### src/rtl/uart_pkg.sv
// uart_pkg: shared receiver state encodings and framing constants
package uart_pkg;
    localparam int DATA_BITS = 8;
    localparam int OVERSAMPLE_DEF = 16;
    typedef enum logic [2:0] {
        IDLE      = 3'd0,
        START     = 3'd1,
        DATA      = 3'd2,
        STOP      = 3'd3,
        WAIT_IDLE = 3'd4
    } rx_state_e;
endpackage

### src/rtl/uart_rx_fifo.sv
// uart_rx_fifo: single-clock show-ahead FIFO holding received bytes
module uart_rx_fifo
    import uart_pkg::*;
#(
    parameter int FIFO_DEPTH = 16,
    parameter int ADDR_W = 4
) (
    input  logic                 clk,
    input  logic                 rst,
    input  logic [DATA_BITS-1:0] din,
    input  logic                 wr_en,
    input  logic                 rd_en,
    output logic [DATA_BITS-1:0] dout,
    output logic                 full,
    output logic                 empty
);
    logic [ADDR_W:0] wr_ptr_q, rd_ptr_q;
    logic [DATA_BITS-1:0] mem_q [FIFO_DEPTH];
    logic do_rd, do_wr;
    assign empty = wr_ptr_q == rd_ptr_q;
    assign full  = (wr_ptr_q[ADDR_W] != rd_ptr_q[ADDR_W]) &&
                   (wr_ptr_q[ADDR_W-1:0] == rd_ptr_q[ADDR_W-1:0]);
    // a pop on empty is ignored; a push while full only lands when a pop frees the slot
    assign do_rd = rd_en && !empty;
    assign do_wr = wr_en && (!full || do_rd);
    assign dout  = mem_q[rd_ptr_q[ADDR_W-1:0]];
    // advance pointers; the extra MSB distinguishes full from empty
    always_ff @(posedge clk) begin
        if (rst) begin
            wr_ptr_q <= '0;
            rd_ptr_q <= '0;
        end else begin
            if (do_wr) wr_ptr_q <= wr_ptr_q + 1'b1;
            if (do_rd) rd_ptr_q <= rd_ptr_q + 1'b1;
        end
    end
    // storage array, no reset needed since reads are gated by empty
    always_ff @(posedge clk) begin
        if (do_wr) mem_q[wr_ptr_q[ADDR_W-1:0]] <= din;
    end
endmodule

### src/rtl/uart_receiver.sv
// uart_receiver: 8N1 oversampling UART receiver with framing/overrun flags and receive FIFO
module uart_receiver
    import uart_pkg::*;
#(
    parameter int OVERSAMPLE = OVERSAMPLE_DEF,
    parameter int FIFO_DEPTH = 16,
    parameter int ADDR_W = 4
) (
    input  logic                 clk_rf,
    input  logic                 rst_rf,
    input  logic                 rx_in,
    input  logic                 rf_rd,
    output logic [DATA_BITS-1:0] rf_dout,
    output logic                 rf_empty,
    output logic                 rf_full,
    output logic                 frame_err,
    output logic                 overrun
);
    localparam int CW = $clog2(OVERSAMPLE);
    localparam logic [CW-1:0] HALF = CW'(OVERSAMPLE / 2 - 1);
    localparam logic [CW-1:0] LAST = CW'(OVERSAMPLE - 1);
    rx_state_e state_q;
    logic sync_q, rx_s_q;
    logic [CW-1:0] cnt_q;
    logic [2:0] bit_cnt_q;
    logic [DATA_BITS-1:0] shift_q;
    logic frame_err_q, overrun_q;
    logic sample, wr_en;
    assign sample    = cnt_q == LAST;
    assign wr_en     = state_q == STOP && sample && rx_s_q && (!rf_full || rf_rd);
    assign frame_err = frame_err_q;
    assign overrun   = overrun_q;
    // two-flop synchronizer for the asynchronous line, idle high
    always_ff @(posedge clk_rf) begin
        if (rst_rf) begin
            sync_q <= 1'b1;
            rx_s_q <= 1'b1;
        end else begin
            sync_q <= rx_in;
            rx_s_q <= sync_q;
        end
    end
    // frame FSM: start qualification at mid start bit, then one sample per bit period
    always_ff @(posedge clk_rf) begin
        if (rst_rf) begin
            state_q     <= IDLE;
            cnt_q       <= '0;
            bit_cnt_q   <= '0;
            shift_q     <= '0;
            frame_err_q <= 1'b0;
            overrun_q   <= 1'b0;
        end else begin
            frame_err_q <= 1'b0;
            overrun_q   <= 1'b0;
            case (state_q)
                IDLE: if (!rx_s_q) begin
                    state_q <= START;
                    cnt_q   <= '0;
                end
                START: if (cnt_q == HALF) begin
                    if (rx_s_q) state_q <= IDLE;
                    else begin
                        cnt_q     <= '0;
                        bit_cnt_q <= '0;
                        state_q   <= DATA;
                    end
                end else cnt_q <= cnt_q + 1'b1;
                DATA: begin
                    cnt_q <= sample ? '0 : cnt_q + 1'b1;
                    if (sample) begin
                        shift_q   <= {rx_s_q, shift_q[DATA_BITS-1:1]};
                        bit_cnt_q <= bit_cnt_q + 1'b1;
                        if (bit_cnt_q == 3'(DATA_BITS - 1)) state_q <= STOP;
                    end
                end
                STOP: begin
                    cnt_q <= sample ? '0 : cnt_q + 1'b1;
                    if (sample) begin
                        if (rx_s_q) begin
                            state_q   <= IDLE;
                            overrun_q <= rf_full && !rf_rd;
                        end else begin
                            frame_err_q <= 1'b1;
                            state_q     <= WAIT_IDLE;
                        end
                    end
                end
                WAIT_IDLE: if (rx_s_q) state_q <= IDLE;
                default: state_q <= IDLE;
            endcase
        end
    end
    uart_rx_fifo #(.FIFO_DEPTH(FIFO_DEPTH), .ADDR_W(ADDR_W)) u_fifo (
        .clk  (clk_rf),
        .rst  (rst_rf),
        .din  (shift_q),
        .wr_en(wr_en),
        .rd_en(rf_rd),
        .dout (rf_dout),
        .full (rf_full),
        .empty(rf_empty)
    );
endmodule

### config.mk
export PLATFORM = asap7
export DESIGN_NAME = uart_receiver
export DESIGN_NICKNAME = d
export VERILOG_FILES = /design/src/rtl/uart_pkg.sv /design/src/rtl/uart_rx_fifo.sv /design/src/rtl/uart_receiver.sv
export SDC_FILE = /design/constraint.sdc
export NUM_CORES = 1
export LEC_CHECK = 0
export BUFFER_PORTS_ARGS = -buffer_cell BUFx4_ASAP7_75t_R
export CELL_PAD_IN_SITES_DETAIL_PLACEMENT = 0
export CELL_PAD_IN_SITES_GLOBAL_PLACEMENT = 1
export CORE_MARGIN = 3
export CORE_UTILIZATION = 55
export CORNER = TC
export DETAILED_ROUTE_END_ITERATION = 8
export PLACE_DENSITY = 0.88
export SKIP_LAST_GASP = 1
export SLEW_MARGIN = 20
export SYNTH_ARGS = -nofsm -noshare
export SYNTH_HDL_FRONTEND = slang
export SYNTH_SLANG_ARGS = --single-unit
### constraint.sdc
# times in ps, capacitances in fF
create_clock -name clk_rf -period 820 [get_ports clk_rf]
set_clock_uncertainty 20 [all_clocks]
set_input_delay 123 -clock clk_rf [delete_from_list [all_inputs] [get_ports clk_rf]]
set_output_delay 123 -clock clk_rf [all_outputs]
set_load 1 [all_outputs]
# [Word level (Yosys, flattened, before mapping)]
# Memory sizes are Yosys's and may differ from the RTL's. A register that Yosys moved wholly into a read port is not among the register bits.
# Index checks and enable logic that the tools add are counted.
[classes] muxes=22 bitwise=3 reduce_logical=21 add_sub_neg=4 eq_ne=17
[op_table] cell="two-way mux 3 bit" n=10
[op_table] cell="two-way mux 4 bit" n=5
[op_table] cell="case mux 3 bit (5 select lines)" n=1
[op_table] cell="!= test 2 bit, second input constant" n=7
[op_table] cell="case mux 4 bit (3 select lines)" n=1
[op_table] cell="adder 5 x 1 -> 5 bit, second input constant" n=2
[op_table] cell="logical AND 1 bit" n=7
[op_table] cell="== test 3 x 2 -> 1 bit, second input constant" n=2
[op_table] cell="== test 3 bit, second input constant" n=2
[op_table] cell="case mux 3 bit (2 select lines)" n=1
[op_table] cell="AND reduction 6 bit" n=1
[op_table] cell="== test 5 bit" n=1
[op_table] cell="adder 4 x 1 -> 4 bit, second input constant" n=1
[op_table] cell="== test 4 x 3 -> 1 bit, second input constant" n=1
[op_table] cell="== test 4 bit" n=1
[op_table] cell="== test 4 bit, second input constant" n=1
[op_table] cell="AND reduction 4 bit" n=1
[op_table] cell="OR reduction 4 bit" n=1
[op_table] cell="adder 3 x 1 -> 3 bit, second input constant" n=1
[op_table] cell="== test 3 x 1 -> 1 bit, second input constant" n=1
[op_table] cell="zero test 1 bit" n=3
[op_table] cell="zero test 3 bit" n=1
[op_table] cell="two-way mux 1 bit" n=3
[op_table] cell="inverter 1 bit" n=3
[op_table] cell="other kinds (8)" n=9
[totals] reg_bits=32 mem_bits_rw=128 mem_count=1 output_inout_bits=12 inputBits=4 word_cells=78
[memory_table] name="u_fifo.mem_q" words=16 word_bits=8 read_ports=1 rd_clocked_by_memory_dff=1 wr=1 line_no="uart_rx_fifo.sv:18" rtl="logic [DATA_BITS-1:0] mem_q [FIFO_DEPTH];"

# [Longest topological paths before layout]
# Gate-level depths: netlist of the first run.
[depth] word_depth=8 depth_mapped=9 mapped_depth_nobuf=5

# [Hierarchy]
# From an unflattened synthesis of the first run, not the netlist that was laid out.
[hier_totals] hier_cells=921 hier_area_um2=117.034
[by_module_without_submodules] module="uart_rx_fifo" instances=1 area_each_um2=100.208 cells_per_inst=783
[by_module_without_submodules] module="uart_receiver" instances=1 area_each_um2=16.825 cells_per_inst=138

# [Worst setup path before layout of the first run]
# OpenSTA, ideal clock, no wires.
[synth_timing] path_kind="register -> output" start="register (tool-made name)" end="output port rf_dout[5]" stages_incl_launch_ff=8 path_slack_ps=439.3 required_time_ps=677.0 arrival_ps=237.7 path_cell_list="DFFHQNx1 BUFx2 BUFx2 BUFx2 OA211x2 OR3x1 AND3x1 AO21x1"
[synth_lines] element="end, declared" line_no="uart_receiver.sv:13" rtl="output logic [DATA_BITS-1:0] rf_dout,"

==> out/results.tsv, run 1 <==
metric	value	unit
fill cell count	1105	
Ant. Diodes	0	
clock latency on the worst-skew pair	85	ps
Mean Syn Cell Area	0.129	sq um
Initial Util	56.3	%
Slew Limit Fails	0	
worst vdd ir	1490	uV
Clock Path Buffers	2	
dpl ws	259	ps
Synth Instances	945	
#FFs+latches synth	164	
row count	54	
vias in the first global route	6927	
pwr dens	3970	nW/um^2
# hold bufs at CTS	0	
most numerous cell in the Yosys netlist	DFFHQNx1	
TritonCTS Buffers	17	
register area	47.9	sq um
Async S/R FF share, synth	0	%
Reg2Reg Setup Slack	279	ps
Period Utilization, post-route	81.1	%
TritonCTS Sinks	164	
Leak	136	nW
Syn-to-layout area delta	3.83	%
Max transition margin	27.2	%
slowest stage delay, CP	121	ps
Post-CTS Setup Bufs	0	
CTS clk-pin slew, worst paths	16	ps
FF-to-FF End	u_fifo.mem_q[15][5]	
worst slew pin tran	233	ps
TritonCTS clock tree	done	
critical path, cell by cell	BUFx3 -> INVx1 -> OA211x2 -> OR3x1 -> AND3x1 -> AO21x1 -> BUFx4	
main area contributors after synthesis	DFFHQNx1, NAND2x1, OA21x2	
vias	7919	
Max FO, Critical Path	49	
CTS-repair resized insts	0	
Reg2Reg Depth	5	
DP Area	120	sq um
RR Startpoint	u_fifo.wr_ptr_q[1]	
DP HPWL	1630	um
Non-Filler Instances	1032	
Final Hold Fails	0	
Via density	7.67	
area of the multi-input gates	63.6	sq um
DRT Pass-1 Iters	4	
Max Cap Violations	0	
Worst path slowest cell	INVx1	
crit path DAT	522	ps
TNS Setup	0	ps
PnR Total Power	0.503	mW
Starting DRT DRC Count	187	
Peak Freq	1500	MHz
wire per inst	2.30	um
post-synthesis sequential area ratio	39.2	%
Total GRT Usage	6.52	%
count of yosys warnings during synthesis	1	
WS Path Type	reg -> out	
synthesized cell area	122	sq um
Die ar.	436	sq um
antenna viol nets, final	0	
Hold EP	rx_s_q	
IO buf count	15	
WHS	26.0	ps
CP delay by family, top	buffers and inverters	
Synth area leader	DFFHQNx1	
# IOs	16	
min-delay src	sync_q	
core area	217	sq um
fin nets	916	
final worst setup slack	155	ps
WP buf/inv	3	
Synth Net Count	949	
critical path endpoint category	output port	
setup violators final	0	
Die X-Extent	20.9	um
Die Ht	20.9	um
Post-synth top cells	DFFHQNx1, NAND2x1, OA21x2	
Min Clock Period, post-route	665	ps
H-Tree Depth	4	
gr ovfl total	0	
largest net degree at the start of global routing	74	
Hold Path Class	reg -> reg	
Startpoint Class	flip-flop	
post-synth top area share	39.2	%
Final Util	58.4	%
cell area after layout	127	sq um
CTS Root Buffer Type	BUFx4	
share of cells above drive strength 1	33.9	%
Critical Path RT	677	ps
first-pass GRT wire length	3700	um
status	finished clean	
Routed WL	2370	um
hold path cells	1	
Main synth FF type	DFFHQNx1	
Placed Cells incl. Taps	999	
drc violations	0	
RSZ-0062 raised after global routing	no	
GP Congestion	0.576	
count of unique library cells instantiated by Yosys	34	
cell usage in the layout, fill, tap and decap left out, types with 2 or more instances in the layout:
| cell | count |
|---|---|
| DFFHQNx1 | 163 |
| NAND2x1 | 160 |
| OA21x2 | 114 |
| INVx1 | 91 |
| OA211x2 | 67 |
| AO21x1 | 46 |
| AOI21x1 | 37 |
| AND2x2 | 35 |
| OR3x1 | 27 |
| AND3x1 | 27 |
| BUFx10 | 18 |
| AND4x1 | 16 |
| BUFx4 | 16 |
| OR2x2 | 13 |
| AO211x2 | 13 |
| OAI21x1 | 11 |
| OR4x1 | 10 |
| XNOR2x2 | 9 |
| NOR2x1 | 8 |
| XOR2x2 | 5 |
| AND5x1 | 4 |
| NOR3x1 | 4 |
| INVx3 | 4 |
| OR5x1 | 3 |
| INVx5 | 3 |
| AO21x2 | 2 |
| AOI211x1 | 2 |
| BUFx24 | 2 |
| BUFx16f | 2 |
| BUFx3 | 2 |
sequential cells by signal, summed over array words and instances, names as in the netlist, named ones only:
register         count
u_fifo.rd_ptr_q      5
u_fifo.mem_q       128
bit_cnt_q            3
overrun              1
cnt_q                4
u_fifo.wr_ptr_q      5
shift_q              8
sync_q               1
state_q              3
rx_s_q               1
frame_err            1
routing by layer:
metal / vias to the layer above / global-route usage, % / wire length (um) / part of all wire, %
M7: - / 0 / 0 / 0
M6: 0 / 0 / 0 / 0
M5: 0 / 1.15 / 30 / 1.3
M4: 33 / 1.95 / 198 / 8.3
M3: 375 / 12.3 / 1120 / 47
M2: 4380 / 16.2 / 1020 / 43
M1: 3131 / - / - / -
power by group:
group	total [mW]	internal [mW]	switching, mW	leakage, nW
combinational	0.0344	0.0158	0.0186	92.2
sequential	0.247	0.241	0.00534	35.8
clock	0.222	0.128	0.0938	8.13
total	0.503	0.385	0.118	136
worst register-to-register path: stages (launching register included):
cell and delay (ps):
DFFHQNx1 103, XNOR2x2 40, AND5x1 107, AOI211x1 124, NAND2x1 93, OA21x2 40
final cells by class:
cell class                      count  area share [%]
Clock buffer                       23            3.83
Multi-Input combinational cell    618            50.3
Inverter                           92            3.19
Sequential cell                   164            37.8
Clock inverter                      8           0.565
Tap cell                          108            2.49
Timing Repair Buffer               19            1.86
how the worst max path moves through the flow:
stage | to | cells after the start
2_1_floorplan | rf_dout[5] | 7
6_report | rf_dout[3] | 7
3_5_place_dp | rf_dout[5] | 7
3_3_place_gp | rf_dout[0] | 7
4_1_cts | rf_dout[5] | 7
5_1_grt | rf_dout[1] | 7
cell families (layout without fill, tap and decap cells):
logic type             count (synthesis)  after routing  synth area share [%]
AND/OR/NAND/NOR                      308            308                  23.0
flip-flops                           164            164                  39.2
buffers and inverters                163            142                  8.58
XOR/XNOR                              14             14                  1.84
AO/OA/AOI/OAI                        296            296                  27.3
Note: power is estimated with default switching activity, not from simulation.
==> run 2: changes to the inputs <==
--- a/config.mk
+++ b/config.mk
@@ -9,10 +9,10 @@
 export CELL_PAD_IN_SITES_DETAIL_PLACEMENT = 0
 export CELL_PAD_IN_SITES_GLOBAL_PLACEMENT = 1
 export CORE_MARGIN = 3
-export CORE_UTILIZATION = 55
+export CORE_UTILIZATION = 51
 export CORNER = TC
 export DETAILED_ROUTE_END_ITERATION = 8
-export PLACE_DENSITY = 0.88
+export PLACE_DENSITY = 0.82
 export SKIP_LAST_GASP = 1
 export SLEW_MARGIN = 20
 export SYNTH_ARGS = -nofsm -noshare
==> constraint.sdc (replaced) <==
# times in ps, capacitances in fF
create_clock -name clk_rf -period 680 [get_ports clk_rf]
set_clock_uncertainty 20 [all_clocks]
set_input_delay 102 -clock clk_rf [delete_from_list [all_inputs] [get_ports clk_rf]]
set_output_delay 102 -clock clk_rf [all_outputs]
set_load 1 [all_outputs]
==> run 2 against run 1 <==
Effect of this change:
- non-clock buffer count up 3
- combinational power up 21%
- sequential share of layout area down 0.41 points
- routed wire length down 5.8%
- worst setup slack worse by 37 ps
- worst hold slack worse by 4.2 ps
- die area up 5.6%
- first-iteration DRC count up 8.0%
- cell count up 0.78%
- clock power up 36%
- via count down 1.7%
- sequential cell count unchanged
- critical path type unchanged
- largest power group is now clock
- highest routed layer unchanged
==> out/results.tsv, run 2 (synthesis results as in run 1) <==
metric	value	unit	change
status	finished clean		
Ant. Diodes	0		unchanged
Via density	7.49		-2.4%
gr ovfl total	0		unchanged
Syn-to-layout area delta	4.96	%	
Final Hold Fails	0		unchanged
GP Congestion	0.535		-7.1%
core area	233	sq um	+7.5%
Peak Freq	1780	MHz	
Initial Util	52.4	%	-3.9 points
Critical Path RT	558	ps	-119 ps
Period Utilization, post-route	82.7	%	
fin nets	919		+0.33%
DRT Pass-1 Iters	3		-1
most common cell after layout, fill and taps aside	DFFHQNx1		
antenna viol nets, final	0		unchanged
CTS-repair resized insts	0		unchanged
CTS clk-pin slew, worst paths	22	ps	+5 ps
WS Path Type	reg -> out		
area of the multi-input gates	63.6	sq um	unchanged
Max Cap Violations	0		unchanged
Max transition margin	46.2	%	+19 points
worst vdd ir	1830	uV	+23%
DP HPWL	1490	um	-8.7%
Slew Limit Fails	0		unchanged
IO buf count	15		unchanged
Post-CTS Setup Bufs	0		unchanged
most frequent cells in the layout	DFFHQNx1, NAND2x1, OA21x2		
CTS Root Buffer Type	BUFx4		
# IOs	16		unchanged
setup violators final	0		unchanged
vias	7787		-1.7%
TNS Setup	0	ps	unchanged
critical path endpoint category	output port		
TritonCTS Buffers	17		unchanged
Placed Cells incl. Taps	1006		+0.70%
max FFs per register	128		unchanged
Starting DRT DRC Count	202		+8.0%
Die X-Extent	21.5	um	+2.7%
worst slew pin tran	172	ps	-60.6 ps
Routed WL	2240	um	-5.8%
Hold Path Class	in -> reg		
GR Util M2	13.7	%	-2.5 points
crit path DAT	441	ps	-82 ps
wire per inst	2.15	um	-6.5%
pwr dens	5020	nW/um^2	+26%
share of cells above drive strength 1	34.2	%	+0.29 points
RSZ-0062 raised after global routing	no		
GR Util M4	1.43	%	-0.52 points
register area	47.9	sq um	unchanged
clock latency on the worst-skew pair	87	ps	+2 ps
row count	56		+3.7%
dpl ws	215	ps	-43.5 ps
Max FO, Critical Path	44		-10%
first-pass GRT wire length	3530	um	-4.5%
fill cell count	1236		+12%
vias in the first global route	7032		+1.5%
Startpoint Class	flip-flop		
drc violations	0		unchanged
Non-Filler Instances	1040		+0.78%
H-Tree Depth	4		unchanged
TritonCTS clock tree	done		
TritonCTS Sinks	164		unchanged
busiest grt layer	M2		
final worst setup slack	117	ps	-37.2 ps
largest net degree at the start of global routing	49		-34%
Die ar.	460	sq um	+5.6%
Leak	137	nW	+0.75%
# hold bufs at CTS	0		unchanged
Die Ht	21.5	um	+2.7%
Clock Path Buffers	2		unchanged
M3 usage	11.9	%	-0.37 points
Total GRT Usage	5.86	%	-0.66 points
Min Clock Period, post-route	563	ps	
[run 2: cell count changes in the layout (fill, tap and decap cells not counted), sizes merged]
cell     before  now
BUF          42   47
CKINVDC       0    2
INV         100   97
[run 2: critical path, stage by stage (launching register included)]
cell	delay, ps
DFFHQNx3	123
BUFx6f	55
NAND2x1	15
OA211x2	40
OR3x1	30
AND3x1	19
AO21x1	23
BUFx4	27
[run 2: through the flow]
step / hold slack, ps / instance area (sq um) / power, mW / utilization [%]
final: 21.8 / 128 / 0.642 / 55.0
after global routing: 17.5 / 128 / 0.654 / 55.0
after CTS: 20.6 / 128 / 0.643 / 54.8
after detailed placement: 26.5 / 121 / 0.348 / 51.9
after global placement: 27.9 / 121 / 0.348 / 51.9
after floorplan: 25.7 / 122 / 0.350 / -
[run 2: report_power, final]
group	internal, mW	total [mW]	switching (mW)
Combinational	0.0190	0.0415	0.0224
Sequential	0.290	0.297	0.00651
Clock	0.183	0.303	0.120
[run 2: cell type report]
type | instances | share of cell area (%)
clock buffer | 25 | 4.43
clock inverter | 7 | 0.923
inverter | 92 | 3.16
multi-input combinational | 618 | 49.7
sequential | 164 | 37.4
tap | 112 | 2.55
timing repair buffer | 22 | 1.81
[run 2: final timing paths]
path	from	to	slack, ps	cells past startpoint
max	flip-flop	rf_dout[7]	117	7
min reg2reg	sync_q	rx_s_q	26	1
max reg2reg	state_q[2]	u_fifo.mem_q[14][2]	223	5
min	rst_rf	cnt_q[2]	22	2
[run 2: layer usage]
metal / wire [um] / part of all wire [%]
M5: 23 / 1.0
M7: 0 / 0
M6: 0 / 0
M3: 1110 / 50
M2: 969 / 43
M4: 132 / 5.9
==> run 3: changes to the inputs <==
--- a/config.mk
+++ b/config.mk
@@ -9,10 +9,10 @@
 export CELL_PAD_IN_SITES_DETAIL_PLACEMENT = 0
 export CELL_PAD_IN_SITES_GLOBAL_PLACEMENT = 1
 export CORE_MARGIN = 3
-export CORE_UTILIZATION = 51
+export CORE_UTILIZATION = 46
 export CORNER = TC
 export DETAILED_ROUTE_END_ITERATION = 8
-export PLACE_DENSITY = 0.82
+export PLACE_DENSITY = 0.78
 export SKIP_LAST_GASP = 1
 export SLEW_MARGIN = 20
 export SYNTH_ARGS = -nofsm -noshare
==> constraint.sdc (replaced) <==
# times in ps, capacitances in fF
create_clock -name clk_rf -period 500 [get_ports clk_rf]
set_clock_uncertainty 20 [all_clocks]
set_input_delay 75 -clock clk_rf [delete_from_list [all_inputs] [get_ports clk_rf]]
set_output_delay 75 -clock clk_rf [all_outputs]
set_load 1 [all_outputs]
==> run 3 against run 2 <==
Effect of this change:
- routed wire length up 4.2%
- core utilization is 5.4 points lower
- via count rose by 1.9%
- first-iteration DRC count fell by 13%
- critical path depth down 1
- clock-buffer cell count shrank 4
- clock power grew 25%
- design area hardly changed
- sequential cell count unchanged
- critical path type unchanged
- critical endpoint is now rf_dout[4]
- highest routed layer unchanged
==> out/results.tsv, run 3 (synthesis results as in run 1) <==
metric	value	unit	change
gr ovfl total	0		unchanged
worst vdd ir	4050	uV	+120%
TNS Setup	0	ps	unchanged
Max Cap Violations	0		unchanged
Placed Cells incl. Taps	1019		+1.3%
pwr dens	6570	nW/um^2	+31%
M3 usage	10.8	%	-1.2 points
Max FO, Critical Path	48		+9.1%
Via density	7.54		+0.74%
Worst path most repeated cell	AO21x1		
Startpoint Class	flip-flop		
Period Utilization, post-route	97.1	%	
antenna viol nets, final	0		unchanged
Reg2Reg Setup Slack	69	ps	-154 ps
Slew Limit Fails	0		unchanged
H-Tree Depth	4		unchanged
CTS Root Buffer Type	BUFx4		
Total GRT Usage	5.49	%	-0.37 points
Die Ht	22.3	um	+3.8%
WS Path Type	reg -> out		
busiest grt layer	M2		
CTS clk-pin slew, worst paths	20	ps	-2 ps
worst slew pin tran	175	ps	+3.15 ps
Initial Util	47.2	%	-5.1 points
vias in the first global route	6838		-2.8%
Non-Filler Instances	1052		+1.2%
GP Congestion	0.535		about the same
GR Util M2	13.3	%	-0.44 points
most frequent cells in the layout	DFFHQNx1, NAND2x1, OA21x2		
first-pass GRT wire length	3580	um	+1.5%
row count	59		+5.4%
TritonCTS Sinks	164		unchanged
Peak Freq	2060	MHz	
critical path, cell by cell	BUFx3 -> OA211x2 -> OA21x2 -> AO21x1 -> AO21x1 -> BUFx4		
WP buf/inv	2		unchanged
clock latency on the worst-skew pair	87	ps	about the same
TritonCTS clock tree	done		
status	finished clean		
DP HPWL	1520	um	+1.9%
RR Startpoint	cnt_q[0]		
crit path DAT	390	ps	-50 ps
DRT Pass-1 Iters	3		unchanged
Die X-Extent	22.3	um	+3.8%
setup violators final	0		unchanged
core area	258	sq um	+11%
Starting DRT DRC Count	176		-13%
TritonCTS Buffers	17		unchanged
Clock Path Buffers	2		unchanged
min-delay src	rst_rf		
Hold Path Class	in -> reg		
Ant. Diodes	0		unchanged
most common cell after layout, fill and taps aside	DFFHQNx1		
wire per inst	2.21	um	+3.0%
Min Clock Period, post-route	485	ps	
slowest stage delay, CP	68	ps	-55 ps
RSZ-0062 raised after global routing	no		
Syn-to-layout area delta	4.88	%	about the same
largest net degree at the start of global routing	58		+18%
share of cells above drive strength 1	34.6	%	+0.42 points
Leak	137	nW	about the same
Routed WL	2330	um	+4.2%
Final Hold Fails	0		unchanged
CP delay by family, top	compound AO/OA/AOI/OAI gates		
vias	7935		+1.9%
IO buf count	15		unchanged
fin nets	926		+0.76%
drc violations	0		unchanged
max FFs per register	128		unchanged
# IOs	16		unchanged
Critical Path RT	405	ps	-153 ps
Max transition margin	45.2	%	-0.98 points
fill cell count	1308		+5.8%
GR Util M4	1.64	%	+0.21 points
critical path endpoint category	output port		
Die ar.	496	sq um	+7.8%
Worst path slowest cell	OA211x2		
[run 3: per-stage QoR]
stage / hold WS, ps / util, % / power [mW] / setup slack (ps) / area (sq um)
floorplan: 25.7 / - / 0.475 / 158 / 122
global placement: 26.3 / 47.1 / 0.474 / 79.0 / 122
detailed placement: 27.2 / 47.1 / 0.474 / 74.8 / 122
CTS: 8.97 / 49.5 / 0.842 / 16.6 / 128
global route: 5.47 / 49.5 / 0.855 / 4.54 / 128
finish: 9.74 / 49.5 / 0.840 / 14.6 / 128
[run 3: area by class of cell]
| cell class | instances | area [sq um] | share of cell area [%] |
|---|---|---|---|
| Multi-Input combinational cell | 618 | 63.6 | 49.7 |
| Sequential cell | 164 | 47.9 | 37.4 |
| Clock buffer | 21 | 4.80 | 3.75 |
| Inverter | 92 | 4.04 | 3.16 |
| Tap cell | 118 | 3.44 | 2.69 |
| Timing Repair Buffer | 29 | 2.90 | 2.27 |
| Clock inverter | 10 | 1.20 | 0.935 |
[run 3: timing repair]
item / 4_1_cts / 5_1_grt
setup buffers: 0 / 0
endpoints found under the setup margin: 0 / 2
endpoints found under the hold margin: 3 / 0
hold buffers: 2 / 0
resized for setup: 0 / 2
[run 3: routing by layer]
layer | vias to the layer above | share of wire (%) | wire [um]
M7 | - | 0 | 0
M3 | 300 | 48 | 1120
M6 | 0 | 0 | 0
M2 | 4458 | 45 | 1040
M4 | 26 | 6.6 | 154
M5 | 0 | 0.77 | 18
M1 | 3151 | - | -
[run 3: worst paths after layout]
check / to / cells past startpoint
min reg2reg: rx_s_q / 1
min: state_q[2] / 3
max reg2reg: u_fifo.mem_q[15][6] / 5
max: rf_dout[4] / 6
[run 3: worst min-delay path, stage by stage]
cell,delay (ps)
BUFx2,13
BUFx4,31
AOI21x1,11
[run 3: where the power goes]
part / switching [mW] / internal [mW] / leakage [nW] / total (mW)
logic: 0.0310 / 0.0261 / 92.9 / 0.0572
clock network: 0.164 / 0.215 / 8.53 / 0.379
registers: 0.00856 / 0.395 / 35.8 / 0.404
